<file path="config.mk">
export PLATFORM = asap7
export DESIGN_NAME = grid_run_ctrl
export DESIGN_NICKNAME = d
export VERILOG_FILES = /design/src/rtl/grid_run_ctrl.sv
export SDC_FILE = /design/constraint.sdc
export NUM_CORES = 1
export LEC_CHECK = 0
export BUFFER_PORTS_ARGS = -buffer_cell BUFx4_ASAP7_75t_R
export CAP_MARGIN = 10
export CORE_UTILIZATION = 50
export CORNER = BC
export DETAILED_ROUTE_END_ITERATION = 6
export PLACE_DENSITY_LB_ADDON = 0.3
export SETUP_SLACK_MARGIN = 40.0
export SLEW_MARGIN = 10
export SYNTH_ARGS = -nofsm -noshare
export SYNTH_HDL_FRONTEND = slang
export SYNTH_SLANG_ARGS = --single-unit
</file>
<file path="constraint.sdc">
# times in ps, capacitances in fF
create_clock -name clk -period 450 [get_ports clk]
set_input_delay 22.5 -clock clk [delete_from_list [all_inputs] [get_ports clk]]
set_output_delay 22.5 -clock clk [all_outputs]
set_load 5 [all_outputs]
</file>
<file path="src/rtl/grid_run_ctrl.sv">
// grid_run_ctrl: launch sequencer for a PE grid.
// Sequence per launch: hold every PE in reset, strobe preload, then enable
// instruction issue. The run ends when every participating PE has reported
// finish, or with an error when the optional cycle limit is reached.
//
//  state   | meaning
//  --------+-----------------------------------------------------------
//  IDLE    | no launch; all PE resets asserted
//  RESET   | all PE resets held for RST_CYCLES cycles
//  PRELOAD | masked PEs out of reset, preload strobe for PRELOAD_CYCLES
//  RUN     | instruction enable on, counting cycles, collecting finishes
//  DONE    | run completed; done pulses on the first cycle only
//  ERROR   | empty mask or timeout; error flag held until next start
module grid_run_ctrl #(
    parameter int N_PE           = 16,
    parameter int RST_CYCLES     = 4,
    parameter int PRELOAD_CYCLES = 2,
    parameter int CNT_W          = 32
) (
    input  logic             clk,
    input  logic             rst,
    input  logic             start,
    input  logic             abort,
    input  logic [N_PE-1:0]  pe_mask,
    input  logic [CNT_W-1:0] timeout_limit,
    input  logic [N_PE-1:0]  pe_finish,
    output logic [N_PE-1:0]  pe_rst,
    output logic             preload,
    output logic             inst_en,
    output logic             busy,
    output logic             done,
    output logic             error,
    output logic [CNT_W-1:0] cycle_count,
    output logic [N_PE-1:0]  finish_seen
);

    localparam logic [2:0] S_IDLE    = 3'd0;
    localparam logic [2:0] S_RESET   = 3'd1;
    localparam logic [2:0] S_PRELOAD = 3'd2;
    localparam logic [2:0] S_RUN     = 3'd3;
    localparam logic [2:0] S_DONE    = 3'd4;
    localparam logic [2:0] S_ERROR   = 3'd5;

    localparam int PH_W = 16;

    logic [2:0]       state_q, state_nxt;
    logic [PH_W-1:0]  phase_q, phase_nxt;
    logic [N_PE-1:0]  mask_q, mask_nxt;
    logic [CNT_W-1:0] count_nxt;
    logic [N_PE-1:0]  seen_nxt;
    logic             error_nxt;
    logic             done_nxt;

    logic [N_PE-1:0]  seen_run;
    logic             complete;
    logic [CNT_W-1:0] cnt_inc;
    logic             timeout_hit;

    logic [N_PE-1:0]  pe_rst_nxt;
    logic             preload_nxt;
    logic             inst_en_nxt;
    logic             busy_nxt;

    // Completion and timeout terms for the current RUN cycle; the limit is
    // compared against the count including this cycle so a limit of L means
    // at most L RUN cycles.
    always_comb begin
        seen_run    = finish_seen | (pe_finish & mask_q);
        complete    = (seen_run == mask_q);
        cnt_inc     = (cycle_count == '1) ? cycle_count : cycle_count + 1'b1;
        timeout_hit = (timeout_limit != '0) && (cnt_inc == timeout_limit);
    end

    // Next-state and next-value logic for the sequencer.
    always_comb begin
        state_nxt = state_q;
        phase_nxt = phase_q;
        mask_nxt  = mask_q;
        count_nxt = cycle_count;
        seen_nxt  = finish_seen;
        error_nxt = error;
        done_nxt  = 1'b0;
        case (state_q)
            S_IDLE, S_DONE, S_ERROR: begin
                if (start) begin
                    if (pe_mask != '0) begin
                        state_nxt = S_RESET;
                        phase_nxt = PH_W'(RST_CYCLES - 1);
                        mask_nxt  = pe_mask;
                        count_nxt = '0;
                        seen_nxt  = '0;
                        error_nxt = 1'b0;
                    end else begin
                        // Empty mask: nothing participates, keep every PE in reset.
                        state_nxt = S_ERROR;
                        mask_nxt  = '0;
                        error_nxt = 1'b1;
                    end
                end
            end
            S_RESET: begin
                if (abort) begin
                    state_nxt = S_IDLE;
                end else if (phase_q == '0) begin
                    state_nxt = S_PRELOAD;
                    phase_nxt = PH_W'(PRELOAD_CYCLES - 1);
                end else begin
                    phase_nxt = phase_q - 1'b1;
                end
            end
            S_PRELOAD: begin
                if (abort) begin
                    state_nxt = S_IDLE;
                end else if (phase_q == '0) begin
                    state_nxt = S_RUN;
                end else begin
                    phase_nxt = phase_q - 1'b1;
                end
            end
            S_RUN: begin
                // Abort freezes the count and finish flags as they stood.
                if (abort) begin
                    state_nxt = S_IDLE;
                end else begin
                    count_nxt = cnt_inc;
                    seen_nxt  = seen_run;
                    if (complete) begin
                        state_nxt = S_DONE;
                        done_nxt  = 1'b1;
                    end else if (timeout_hit) begin
                        state_nxt = S_ERROR;
                        error_nxt = 1'b1;
                    end
                end
            end
            default: state_nxt = S_IDLE;
        endcase
    end

    // Output values derived from the upcoming state so every output is a flop.
    always_comb begin
        pe_rst_nxt  = ((state_nxt == S_IDLE) || (state_nxt == S_RESET)) ? '1 : ~mask_nxt;
        preload_nxt = (state_nxt == S_PRELOAD);
        inst_en_nxt = (state_nxt == S_RUN);
        busy_nxt    = (state_nxt == S_RESET) || (state_nxt == S_PRELOAD) ||
                      (state_nxt == S_RUN);
    end

    // State, counters and registered outputs; rst overrides start/abort.
    always_ff @(posedge clk) begin
        if (rst) begin
            state_q     <= S_IDLE;
            phase_q     <= '0;
            mask_q      <= '0;
            cycle_count <= '0;
            finish_seen <= '0;
            error       <= 1'b0;
            done        <= 1'b0;
            pe_rst      <= '1;
            preload     <= 1'b0;
            inst_en     <= 1'b0;
            busy        <= 1'b0;
        end else begin
            state_q     <= state_nxt;
            phase_q     <= phase_nxt;
            mask_q      <= mask_nxt;
            cycle_count <= count_nxt;
            finish_seen <= seen_nxt;
            error       <= error_nxt;
            done        <= done_nxt;
            pe_rst      <= pe_rst_nxt;
            preload     <= preload_nxt;
            inst_en     <= inst_en_nxt;
            busy        <= busy_nxt;
        end
    end

endmodule

</file>
==> metrics.md, run 1 <==
| Metric | Value |
|---|---|
| Hold Path Class | in2reg |
| Net Count, Synth | roughly 900 |
| Layout cell share with drive strength beyond 1 | a little over a third |
| Worst path required time | ~500 ps |
| Power Dens Cells | around 7400 mW/mm2 |
| Worst-Margin Slew | approximately 150 ps |
| Core region area | approximately 190 um2 |
| Final Setup Violations | 0 |
| Post-CTS Hold Fix Bufs | 24 |
| Syn. warnings | 1 |
| Slew HR | a little over half |
| Compound-Gate Fraction of Synth Area | a little under 30% |
| Max Cap Viol | 0 |
| Period utilization | 87.6% |
| Die H | 16.0 um |
| Vias in the first global route | between 7000 and 8000 |
| Drt total wl | roughly 2400 um |
| IR drop worst, VDD | about 2.8 mV |
| Main combinational cell family by area after synthesis | compound AO/OA/AOI/OAI gates |
| Clk slew on worst S/H paths | around 27 ps |
| Count of final hold-check violations | 0 |
| Status | completed |
| DRT antenna net count | 0 |
| Final TNS setup | 0 ps |
| # Post-CTS Setup Buffers | 0 |
| Xor-xnor portion of the synthesized cell area | approximately 2.9% |
| Fin Clk Skew | ~5.4 ps |
| Area grow syn2layout | 18.2% |
| CP Capture Type | flip-flop |
| Routed wl M3 | approximately 1100 um |
| Initial DRC count | 235 |
| RSZ-0062 raised after global routing | no |
| Wire length on M2 | 928 um |
| Total gr overflow | 0 |
| Routed vias/inst | about 7.7 |
| Critical path startpoint category | flip-flop |
| RePlAce Congestion | between 0.6 and 0.7 |
| Synth Area per Inst | roughly 0.12 um2 |
| Antenna fix cells | 0 |
| Synth Instances | ~830 |
| Drt wl/cell | roughly 2.2 um |
| Minimum clock period | roughly 390 ps |
| Num ports | about 140 |
| WHS Path Cells | 4 |
| Post-synthesis sequential area ratio | a little under a third |
| Fin area | between 100 and 150 um2 |
| DRC errors left | 0 |
| Clock Path Buffers | 2 |
| Nets@finish | ~1000 |
| # H-tree levels | 3 |
| Buffers on Ports | 136 |
| Slew Viols, Final | 0 |
| R2R cell count | 9 |
| Post-synthesis cell type count | 39 |
| Area of the mapped netlist | 97.9 um2 |
| Synth Register Bits | ~100 |
| Via Count | roughly 8200 |
| WL M4 | roughly 260 um |
| Post-synthesis adder-cell area fraction | 0% |
| Die area | approximately 260 um2 |
| Dpl cell area | 111 um2 |
| Simple-gate share of the synthesized area | approximately 28% |
| Clock sink count | between 100 and 150 |
| Initial Util | between 50% and 60% |
| Rows | between 50 and 60 |
| HPWL reported at the end of detailed placement | between 1500 and 2000 um |
| First-pass GRT wire length | approximately 3700 um |
| CTS tree | built |
| Max Freq | 2.54 GHz |
| DR pass1 iterations | 4 |
| GRT Overall Usage | between 10% and 20% |
| CTS buffer count | 9 |
| Worst setup path class | reg2reg |
| Clock latency on the worst-skew pair | between 50 and 60 ps |
| Largest net degree at the start of global routing | 48 |
| Clock Root Buffer | BUFx4 |
| Worst Path Max Fanout | 31 |
| P_leak | between 0.07 and 0.08 uW |
| Uppermost layer routed | M5 |
| CP arrival | about 440 ps |
| Die X-Extent | about 16 um |
| Post-CTS Resized | 0 |
cells by family (layout without fill, tap and decap cells):
kind of cell,count (synthesis),in the layout
and+or+nand+nor,291,291
DFF,104,104
AOI/OAI and AO/OA,251,251
xor gates and xnor gates,18,18
buffers and inverters,165,297
sequential cells by signal, indices dropped and copies added (netlist names):
name / count
error: 1
preload: 1
state_q: 3
pe_rst: 16
inst_en: 1
cycle_count: 32
mask_q: 16
phase_q: 16
done: 1
busy: 1
finish_seen: 16
worst paths after layout:
check                          startpoint                           end  slack, ps
max          cycle_count[16]$_SDFFE_PP0P_            error$_SDFFE_PP0P_         56
min                                 start            preload$_SDFF_PP0_          6
min reg2reg  finish_seen[14]$_SDFFE_PP0P_  finish_seen[14]$_SDFFE_PP0P_         38
max reg2reg  cycle_count[16]$_SDFFE_PP0P_            error$_SDFFE_PP0P_         56
worst max-delay path, stage by stage, from the launching register on:
cell      delay, ps
DFFHQNx1         59
OR4x1            51
OR4x2            47
OR3x2            57
OA211x2          49
OA33x2           29
OA211x2          28
AND5x2           25
AO21x1           16
OA211x2          26
through the flow:
step / util, % / hold slack (ps) / power [uW] / setup WS [ps] / cells
floorplan: - / 34.0 / 597 / 120 / 829
global placement: 58.0 / 36.0 / 648 / 62.2 / 1023
detailed placement: 58.0 / 36.3 / 649 / 59.4 / 1023
CTS: 60.3 / 3.93 / 858 / 62.7 / 1063
global route: 60.3 / 4.39 / 880 / 50.7 / 1063
finish: 60.3 / 6.00 / 857 / 55.8 / 1063
cell type report:
cell class                      count  area [um2]
Fill cell                        1029        76.1
Multi-Input combinational cell    560        58.7
Sequential cell                   104        30.3
Timing Repair Buffer              164        16.0
Inverter                          117        5.12
Tap cell                          102        2.97
Clock inverter                      7        1.76
Clock buffer                        9       0.919
synthesized netlist by cell type, drive strengths merged:
master    n  area, um2
AND2     25       2.19
AND3     21       1.84
AND4     12       1.22
AND5     10       1.34
AO21     70       6.12
AO22     13       1.72
AO221     3      0.437
AO32      6      0.700
AOI21    24       2.80
AOI211    1      0.175
AOI22     2      0.292
AOI221    2      0.408
BUF      48       3.81
DFFHQN  104       30.3
INV     117       5.12
NAND2    17       1.49
NAND3     2      0.321
NOR2     87       7.61
NOR3      5      0.802
OA21     58       5.92
OA211    14       1.63
OA22      2      0.292
OA222     1      0.175
OA31      7       1.53
OA33      9       1.31
OAI21    31       3.62
OAI22     8       1.17
OR2      19       1.66
OR3      46       4.04
OR4      37       3.79
OR5      10       1.17
XNOR2    14       2.25
XOR2      4      0.642
placed cells by master (no fill, tap or decap), drive strengths merged, types with 6 or more instances in the layout:
cell and count:
OA31 7, AND5 10, AO22 13, OAI22 8
AO21 70, OA211 14, AOI21 24, AND4 12
OR3 46, AND2 25, BUF 173, AND3 21
OR5 10, OAI21 31, NAND2 17, DFFHQN 104
OR2 19, OA21 58, OA33 9, NOR2 87
XNOR2 14, OR4 37, AO32 6, INV 120
power breakdown:
group          internal [uW]  switching (uW)
combinational            115             129
clock                   67.9             148
sequential               377            19.4
total                    561             297
per-layer routing:
| metal | up-vias | GRT usage, % |
|---|---|---|
| M1 | 3161 | - |
| M2 | 4322 | 27.3 |
| M3 | 621 | 20.7 |
| M4 | 108 | 2.53 |
| M5 | 0 | 3.23 |
| M6 | 0 | 0 |
| M7 | - | 0 |
Power figures use the tool's default switching activity.
==> run 2: changes to the inputs <==
--- a/config.mk
+++ b/config.mk
@@ -11,6 +11,7 @@
 export CORNER = BC
 export DETAILED_ROUTE_END_ITERATION = 6
 export PLACE_DENSITY_LB_ADDON = 0.3
+export RECOVER_POWER = 100
 export SETUP_SLACK_MARGIN = 40.0
 export SLEW_MARGIN = 10
 export SYNTH_ARGS = -nofsm -noshare
==> run 2 against run 1 <==
Sequential cell count unchanged. Clock power about the same. Highest routed layer unchanged. Count of clock-buffer cells in the layout unchanged. Sequential power about the same. Global-route usage unchanged. Critical path depth unchanged. Combinational power about the same.
==> metrics.md, run 2 (synthesis results as in run 1) <==
| Metric | Value |
|---|---|
| Status | completed |
| Count of final hold-check violations | 0 (unchanged) |
| Levels on crit path | 9 (unchanged) |
| First-pass GRT wire length | 3680 um (unchanged) |
| Total gr overflow | 0 (unchanged) |
| Period utilization | 88.1% (+0.50 points) |
| DRC errors left | 0 (unchanged) |
| DRT antenna net count | 0 (unchanged) |
| Dpl ws | 59.4 ps (unchanged) |
| Drt wl/cell | 2.24 um (-0.13%) |
| RSZ-0062 raised after global routing | no |
| Worst-Margin Slew | 146 ps (+0.0308 ps) |
| Final Setup Violations | 0 (unchanged) |
| Slew Viols, Final | 0 (unchanged) |
| Clock Root Buffer | BUFx4 |
| Max Cap Viol | 0 (unchanged) |
| Dpl cell area | 111 um2 (unchanged) |
| Antenna fix cells | 0 (unchanged) |
| CTS buffer count | 9 (unchanged) |
| P_leak | 0.0749 uW (-0.28%) |
| RePlAce Congestion | 0.647 (unchanged) |
| Max reg flops | 32 (unchanged) |
| Most common cell after layout, fill and taps aside | BUFx4 |
| Initial Util | 51.0% (unchanged) |
| Max incr delay on CP | 59 ps (about the same) |
| Buffers on Ports | 136 (unchanged) |
| Worst path bufs/invs | 0 (unchanged) |
| Reg2reg start | cycle_count[16]$_SDFFE_PP0P_ |
| Fin area | 116 um2 (-0.20%) |
| Die X-Extent | 16.0 um (unchanged) |
| CTS tree | built |
| Drt total wl | 2380 um (-0.13%) |
| Vias in the first global route | 7226 (unchanged) |
| Minimum clock period | 396 ps (+2.25 ps) |
| Routed vias/inst | 7.62 (-1.3%) |
| Most common cell on crit path | OA211x2 |
| Worst setup path class | reg2reg |
| Worst Hold End | state_q[2]$_SDFF_PP0_ |
| Setup ws final | 53.6 ps (-2.25 ps) |
| Clock sink count | 104 (unchanged) |
| HPWL reported at the end of detailed placement | 1820 um (unchanged) |
| Area grow syn2layout | 18.0% |
| Filler cell count | 1031 (+0.19%) |
| Die area | 256 um2 (unchanged) |
| R2R cell count | 9 (unchanged) |
| Clock Path Buffers | 2 (unchanged) |
| Core region area | 192 um2 (unchanged) |
| Most frequent cells in the layout | BUFx4 (145), INVx1 (117), DFFHQNx1 (104), NOR2x1 (87), AO21x1 (70) |
| Top reg by flops | cycle_count |
| IR drop worst, VDD | 2.84 mV (+0.37%) |
| WHS Path Cells | 4 (unchanged) |
| # H-tree levels | 3 (unchanged) |
| Flop-to-flop setup slack | 54 ps (-2 ps) |
| Slew HR | 54.4% (about the same) |
| Worst Path Max Fanout | 31 (unchanged) |
| Max Freq | 2.52 GHz (-0.57%) |
| Num ports | 137 (unchanged) |
| Reg-to-Reg End | error$_SDFFE_PP0P_ |
| CP arrival | 447 ps (+2 ps) |
| Highest-delay cell along the critical path | DFFHQNx1 |
| Clock latency on the worst-skew pair | 52 ps (about the same) |
| Clk slew on worst S/H paths | 27 ps (about the same) |
| Post-CTS Resized | 0 (unchanged) |
| Layout cell share with drive strength beyond 1 | 34.9% (-0.21 points) |
| Worst Min Path Start | start |
| Via Count | 8104 (-1.3%) |
| Hold Path Class | in2reg |
| Nets@finish | 1024 (unchanged) |
| Largest net degree at the start of global routing | 48 (unchanged) |
| Die H | 16.0 um (unchanged) |
| DR pass1 iterations | 4 (unchanged) |
| Fin Clk Skew | 5.20 ps (-0.156 ps) |
| GRT Overall Usage | 11.0% (unchanged) |
| CP delay by family, top | simple AND/OR/NAND/NOR gates |
| Power Dens Cells | 7430 mW/mm2 (+0.28%) |
| Initial DRC count | 222 (-5.5%) |
| Overall power | 858 uW (about the same) |
| Rows | 51 (unchanged) |
| CP Cell Sequence | OR4x1 > OR4x1 > OR3x2 > OA211x2 > OA33x2 > OA211x2 > AND5x1 > AO21x1 > OA211x2 |
| Critical path startpoint category | flip-flop |
| CP Capture Type | flip-flop |
| Final TNS setup | 0 ps (unchanged) |
| Worst path required time | 501 ps (about the same) |
[run 2: cell types whose count changed in the layout (fill, tap and decap cells not counted)]
cell and delta:
AND5x1 +1, AND5x2 -1, BUFx2 +3, BUFx3 -3, OR4x1 +1, OR4x2 -1
[run 2: power by group]
group | total, uW | switching (uW) | internal, uW
Combinational | 245 | 129 | 116
Sequential | 397 | 19.5 | 377
Clock | 217 | 149 | 67.9
Total | 858 | 297 | 561
[run 2: per-layer routing]
metal / vias up / wire (um) / global-route usage (%)
M1: 3161 / - / -
M2: 4259 / 941 / 27.3
M3: 587 / 1100 / 20.7
M4: 97 / 247 / 2.53
M5: 0 / 97 / 3.23
M6: 0 / 0 / 0
M7: - / 0 / 0
[run 2: worst max path at each step]
| stage | start | slack, ps | end |
|---|---|---|---|
| final | cycle_count[16]$_SDFFE_PP0P_ | 54 | error$_SDFFE_PP0P_ |
| after global routing | cycle_count[16]$_SDFFE_PP0P_ | 47 | busy$_SDFF_PP0_ |
| after CTS | cycle_count[16]$_SDFFE_PP0P_ | 63 | error$_SDFFE_PP0P_ |
| after detailed placement | cycle_count[16]$_SDFFE_PP0P_ | 59 | error$_SDFFE_PP0P_ |
| after global placement | cycle_count[16]$_SDFFE_PP0P_ | 62 | error$_SDFFE_PP0P_ |
| after floorplan | cycle_count[18]$_SDFFE_PP0P_ | 120 | error$_SDFFE_PP0P_ |
[run 2: what timing repair did]
action,in CTS,in global routing
hold endpoints to repair,24,0
setup buffers,0,0
hold buffers,24,0
[run 2: layout make-up]
type                       count  area, um2  area share [%]
timing repair buffer         164       15.9            13.8
inverter                     117       5.12            4.43
clock buffer                   9      0.919           0.795
tap                          102       2.97            2.58
clock inverter                 7       1.76            1.53
sequential                   104       30.3            26.3
multi-input combinational    560       58.5            50.6
[run 2: worst register-to-register path: cells and delay by family (launching register included)]
family,cells,stage delay (ps)
and+or+nand+nor,4,183
AOI/OAI and AO/OA,5,156
DFF,1,59
[run 2: stage by stage]
step,cells,hold slack (ps),util (%)
2_1_floorplan,829,34.0,-
3_3_place_gp,1023,36.0,58.0
3_5_place_dp,1023,36.3,58.0
4_1_cts,1063,3.93,60.3
5_1_grt,1063,4.39,60.2
6_report,1063,6.20,60.2
==> run 3: changes to the inputs <==
--- a/config.mk
+++ b/config.mk
@@ -10,7 +10,7 @@
 export CORE_UTILIZATION = 50
 export CORNER = BC
 export DETAILED_ROUTE_END_ITERATION = 6
-export PLACE_DENSITY_LB_ADDON = 0.3
+export PLACE_DENSITY = 0.74
 export RECOVER_POWER = 100
 export SETUP_SLACK_MARGIN = 40.0
 export SLEW_MARGIN = 10
==> run 3 against run 2 <==
Die area unchanged. First-iteration DRC count is 3.2% lower. Via count is essentially flat. Critical endpoint unchanged. Sequential share of layout area down 0.086 points. Combinational power is essentially flat. Register-to-register slack worse by 11 ps. Non-clock buffer count grew 2. Clock skew is 0.70 ps higher. Clock power is 17% higher. Critical path depth up 1. Cell count up 0.19%. Wire length increased by 1.4%.
==> metrics.md, run 3 (synthesis results as in run 1) <==
| Metric | Value |
|---|---|
| R2R cell count | 10 (+1) |
| Core region area | 192 um2 (unchanged) |
| Sw frac | 32.9% (-1.8 points) |
| Worst path required time | 494 ps (-6 ps) |
| Clock sink count | 104 (unchanged) |
| Reg-to-Reg End | error$_SDFFE_PP0P_ |
| Via Count | 8101 (-0.037%) |
| Rows | 51 (unchanged) |
| Comb pwr share | 27.4% (-1.1 points) |
| DR pass1 iterations | 4 (unchanged) |
| Flop-to-flop setup slack | 42 ps (-11 ps) |
| # H-tree levels | 3 (unchanged) |
| Clock latency on the worst-skew pair | 54 ps (about the same) |
| Minimum clock period | 408 ps (+11.2 ps) |
| Worst setup path class | reg2reg |
| DRC errors left | 0 (unchanged) |
| Filler cell count | 1045 (+1.4%) |
| Routed wl M3 | 1100 um (+0.46%) |
| Uppermost layer routed | M5 |
| Wire length on M2 | 956 um (+1.6%) |
| Worst Path Max Fanout | 20 (-35%) |
| Critical path startpoint category | flip-flop |
| Num ports | 137 (unchanged) |
| Drt wl/cell | 2.27 um (+1.2%) |
| Final Setup Violations | 0 (unchanged) |
| Hold Path Class | in2reg |
| Vias in the first global route | 7211 (-0.21%) |
| Clock Path Buffers | 2 (unchanged) |
| CP Cell Sequence | OR5x1 > OR2x2 > OR3x1 > BUFx2 > AO21x1 > OR5x1 > NOR3x1 > AND5x1 > AO21x1 > OA211x2 |
| Buffers on Ports | 136 (unchanged) |
| Min Hold Slack | 4.26 ps (-1.94 ps) |
| Nets@finish | 1026 (+0.20%) |
| Clock share of power | 28.3% (+3.1 points) |
| Max incr delay on CP | 68 ps (+10 ps) |
| Antenna fix cells | 0 (unchanged) |
| GRT Overall Usage | 11.1% (+0.11 points) |
| Layout cell share with drive strength beyond 1 | 35.0% (+0.14 points) |
| Final TNS setup | 0 ps (unchanged) |
| First-pass GRT wire length | 3720 um (+0.95%) |
| IR drop worst, VDD | 2.36 mV (-17%) |
| Top reg by flops | cycle_count |
| HPWL reported at the end of detailed placement | 1850 um (+1.8%) |
| Most frequent cells in the layout | BUFx4 (145), INVx1 (117), DFFHQNx1 (104), NOR2x1 (87), AO21x1 (70) |
| Psw | 294 uW (-0.99%) |
| CP arrival | 452 ps (+5 ps) |
| CP Capture Type | flip-flop |
| CTS tree | built |
| Drt total wl | 2420 um (+1.4%) |
| Worst-Margin Slew | 149 ps (+2.94 ps) |
| Register area | 30.3 um2 (unchanged) |
| Internal power | 600 uW (+7.1%) |
| Highest-delay cell along the critical path | OR5x1 |
| Max reg flops | 32 (unchanged) |
| Routed vias/inst | 7.61 (-0.22%) |
| Largest net degree at the start of global routing | 48 (unchanged) |
| Die area | 256 um2 (unchanged) |
| Initial DRC count | 215 (-3.2%) |
| Multi-input logic area | 58.5 um2 (unchanged) |
| CP Launch Point | cycle_count[0]$_SDFFE_PP0P_ |
| Fin Clk Skew | 5.91 ps (+0.704 ps) |
| Count of final hold-check violations | 0 (unchanged) |
| Period utilization | 90.6% (+2.5 points) |
| Clock Root Buffer | BUFx4 |
| Most common cell after layout, fill and taps aside | BUFx4 |
| Die X-Extent | 16.0 um (unchanged) |
| Worst Setup EP | error$_SDFFE_PP0P_ |
| Slew HR | 53.5% (-0.92 points) |
| Power Dens Cells | 7720 mW/mm2 (+3.9%) |
| P_leak | 0.0756 uW (+0.94%) |
| Seq pwr share | 44.3% (-2.0 points) |
| Status | completed |
| RePlAce Congestion | 0.649 (+0.40%) |
| Slew Viols, Final | 0 (unchanged) |
| RSZ-0062 raised after global routing | no |
| CTS buffer count | 9 (unchanged) |
| DRT antenna net count | 0 (unchanged) |
| WL M4 | 261 um (+5.7%) |
| Area grow syn2layout | 18.4% |
| Total gr overflow | 0 (unchanged) |
| Die H | 16.0 um (unchanged) |
| Initial Util | 51.0% (unchanged) |
| Max Cap Viol | 0 (unchanged) |
| Max Freq | 2.45 GHz (-2.7%) |
| Reg2reg start | cycle_count[0]$_SDFFE_PP0P_ |
| Clk slew on worst S/H paths | 28 ps (about the same) |
run 3: worst min-delay path by stage:
stage,startpoint,endpoint,slack [ps],depth (start not counted)
after detailed placement,finish_seen[10]$_SDFFE_PP0P_,finish_seen[10]$_SDFFE_PP0P_,36,1
final,start,preload$_SDFF_PP0_,4,4
after floorplan,pe_finish[10],finish_seen[10]$_SDFFE_PP0P_,34,3
after CTS,start,state_q[2]$_SDFF_PP0_,2,4
after global placement,finish_seen[14]$_SDFFE_PP0P_,finish_seen[14]$_SDFFE_PP0P_,36,1
after global routing,start,preload$_SDFF_PP0_,2,4
run 3: final cells by class:
| type | instances | area share (%) |
|---|---|---|
| Multi-Input combinational cell | 560 | 50.5 |
| Sequential cell | 104 | 26.2 |
| Timing Repair Buffer | 166 | 13.9 |
| Inverter | 117 | 4.42 |
| Tap cell | 102 | 2.57 |
| Clock buffer | 11 | 1.37 |
| Clock inverter | 5 | 1.13 |
run 3: power by group through the flow:
stage                     Clock (uW)  Combinational (uW)  Sequential [uW]
final                            253                 245              397
after global routing             264                 255              398
after CTS                        255                 244              396
after detailed placement           0                 239              410
after global placement             0                 239              410
after floorplan                    0                 191              406
run 3: critical path, delay by kind of cell, from the launching register on:
kind / cells / cell delay (ps)
and+or+nand+nor: 6 / 228
DFF: 1 / 57
buffers and inverters: 1 / 44
AOI/OAI and AO/OA: 3 / 62
run 3: per-layer routing:
layer / GRT usage [%] / vias up
M7: 0 / -
M6: 0 / 0
M5: 3.15 / 0
M4: 2.84 / 104
M3: 20.7 / 583
M2: 27.6 / 4249
M1: - / 3165
run 3: repair_timing:
action	in CTS	in global routing
hold buffers	24	0
setup endpoints to repair	0	0
resized for setup	0	0
endpoints found under the hold margin	24	0
setup buffers	0	0
run 3: metrics by stage:
step                instance area [um2]  worst slack (ps)  std cells  power [uW]  util, %
floorplan                          97.9               120        829         597        -
global placement                    111              78.0       1025         649     58.1
detailed placement                  111              74.9       1025         649     58.1
CTS                                 116              74.8       1065         895     60.5
global route                        116              35.5       1065         917     60.4
finish                              116              42.4       1065         895     60.4
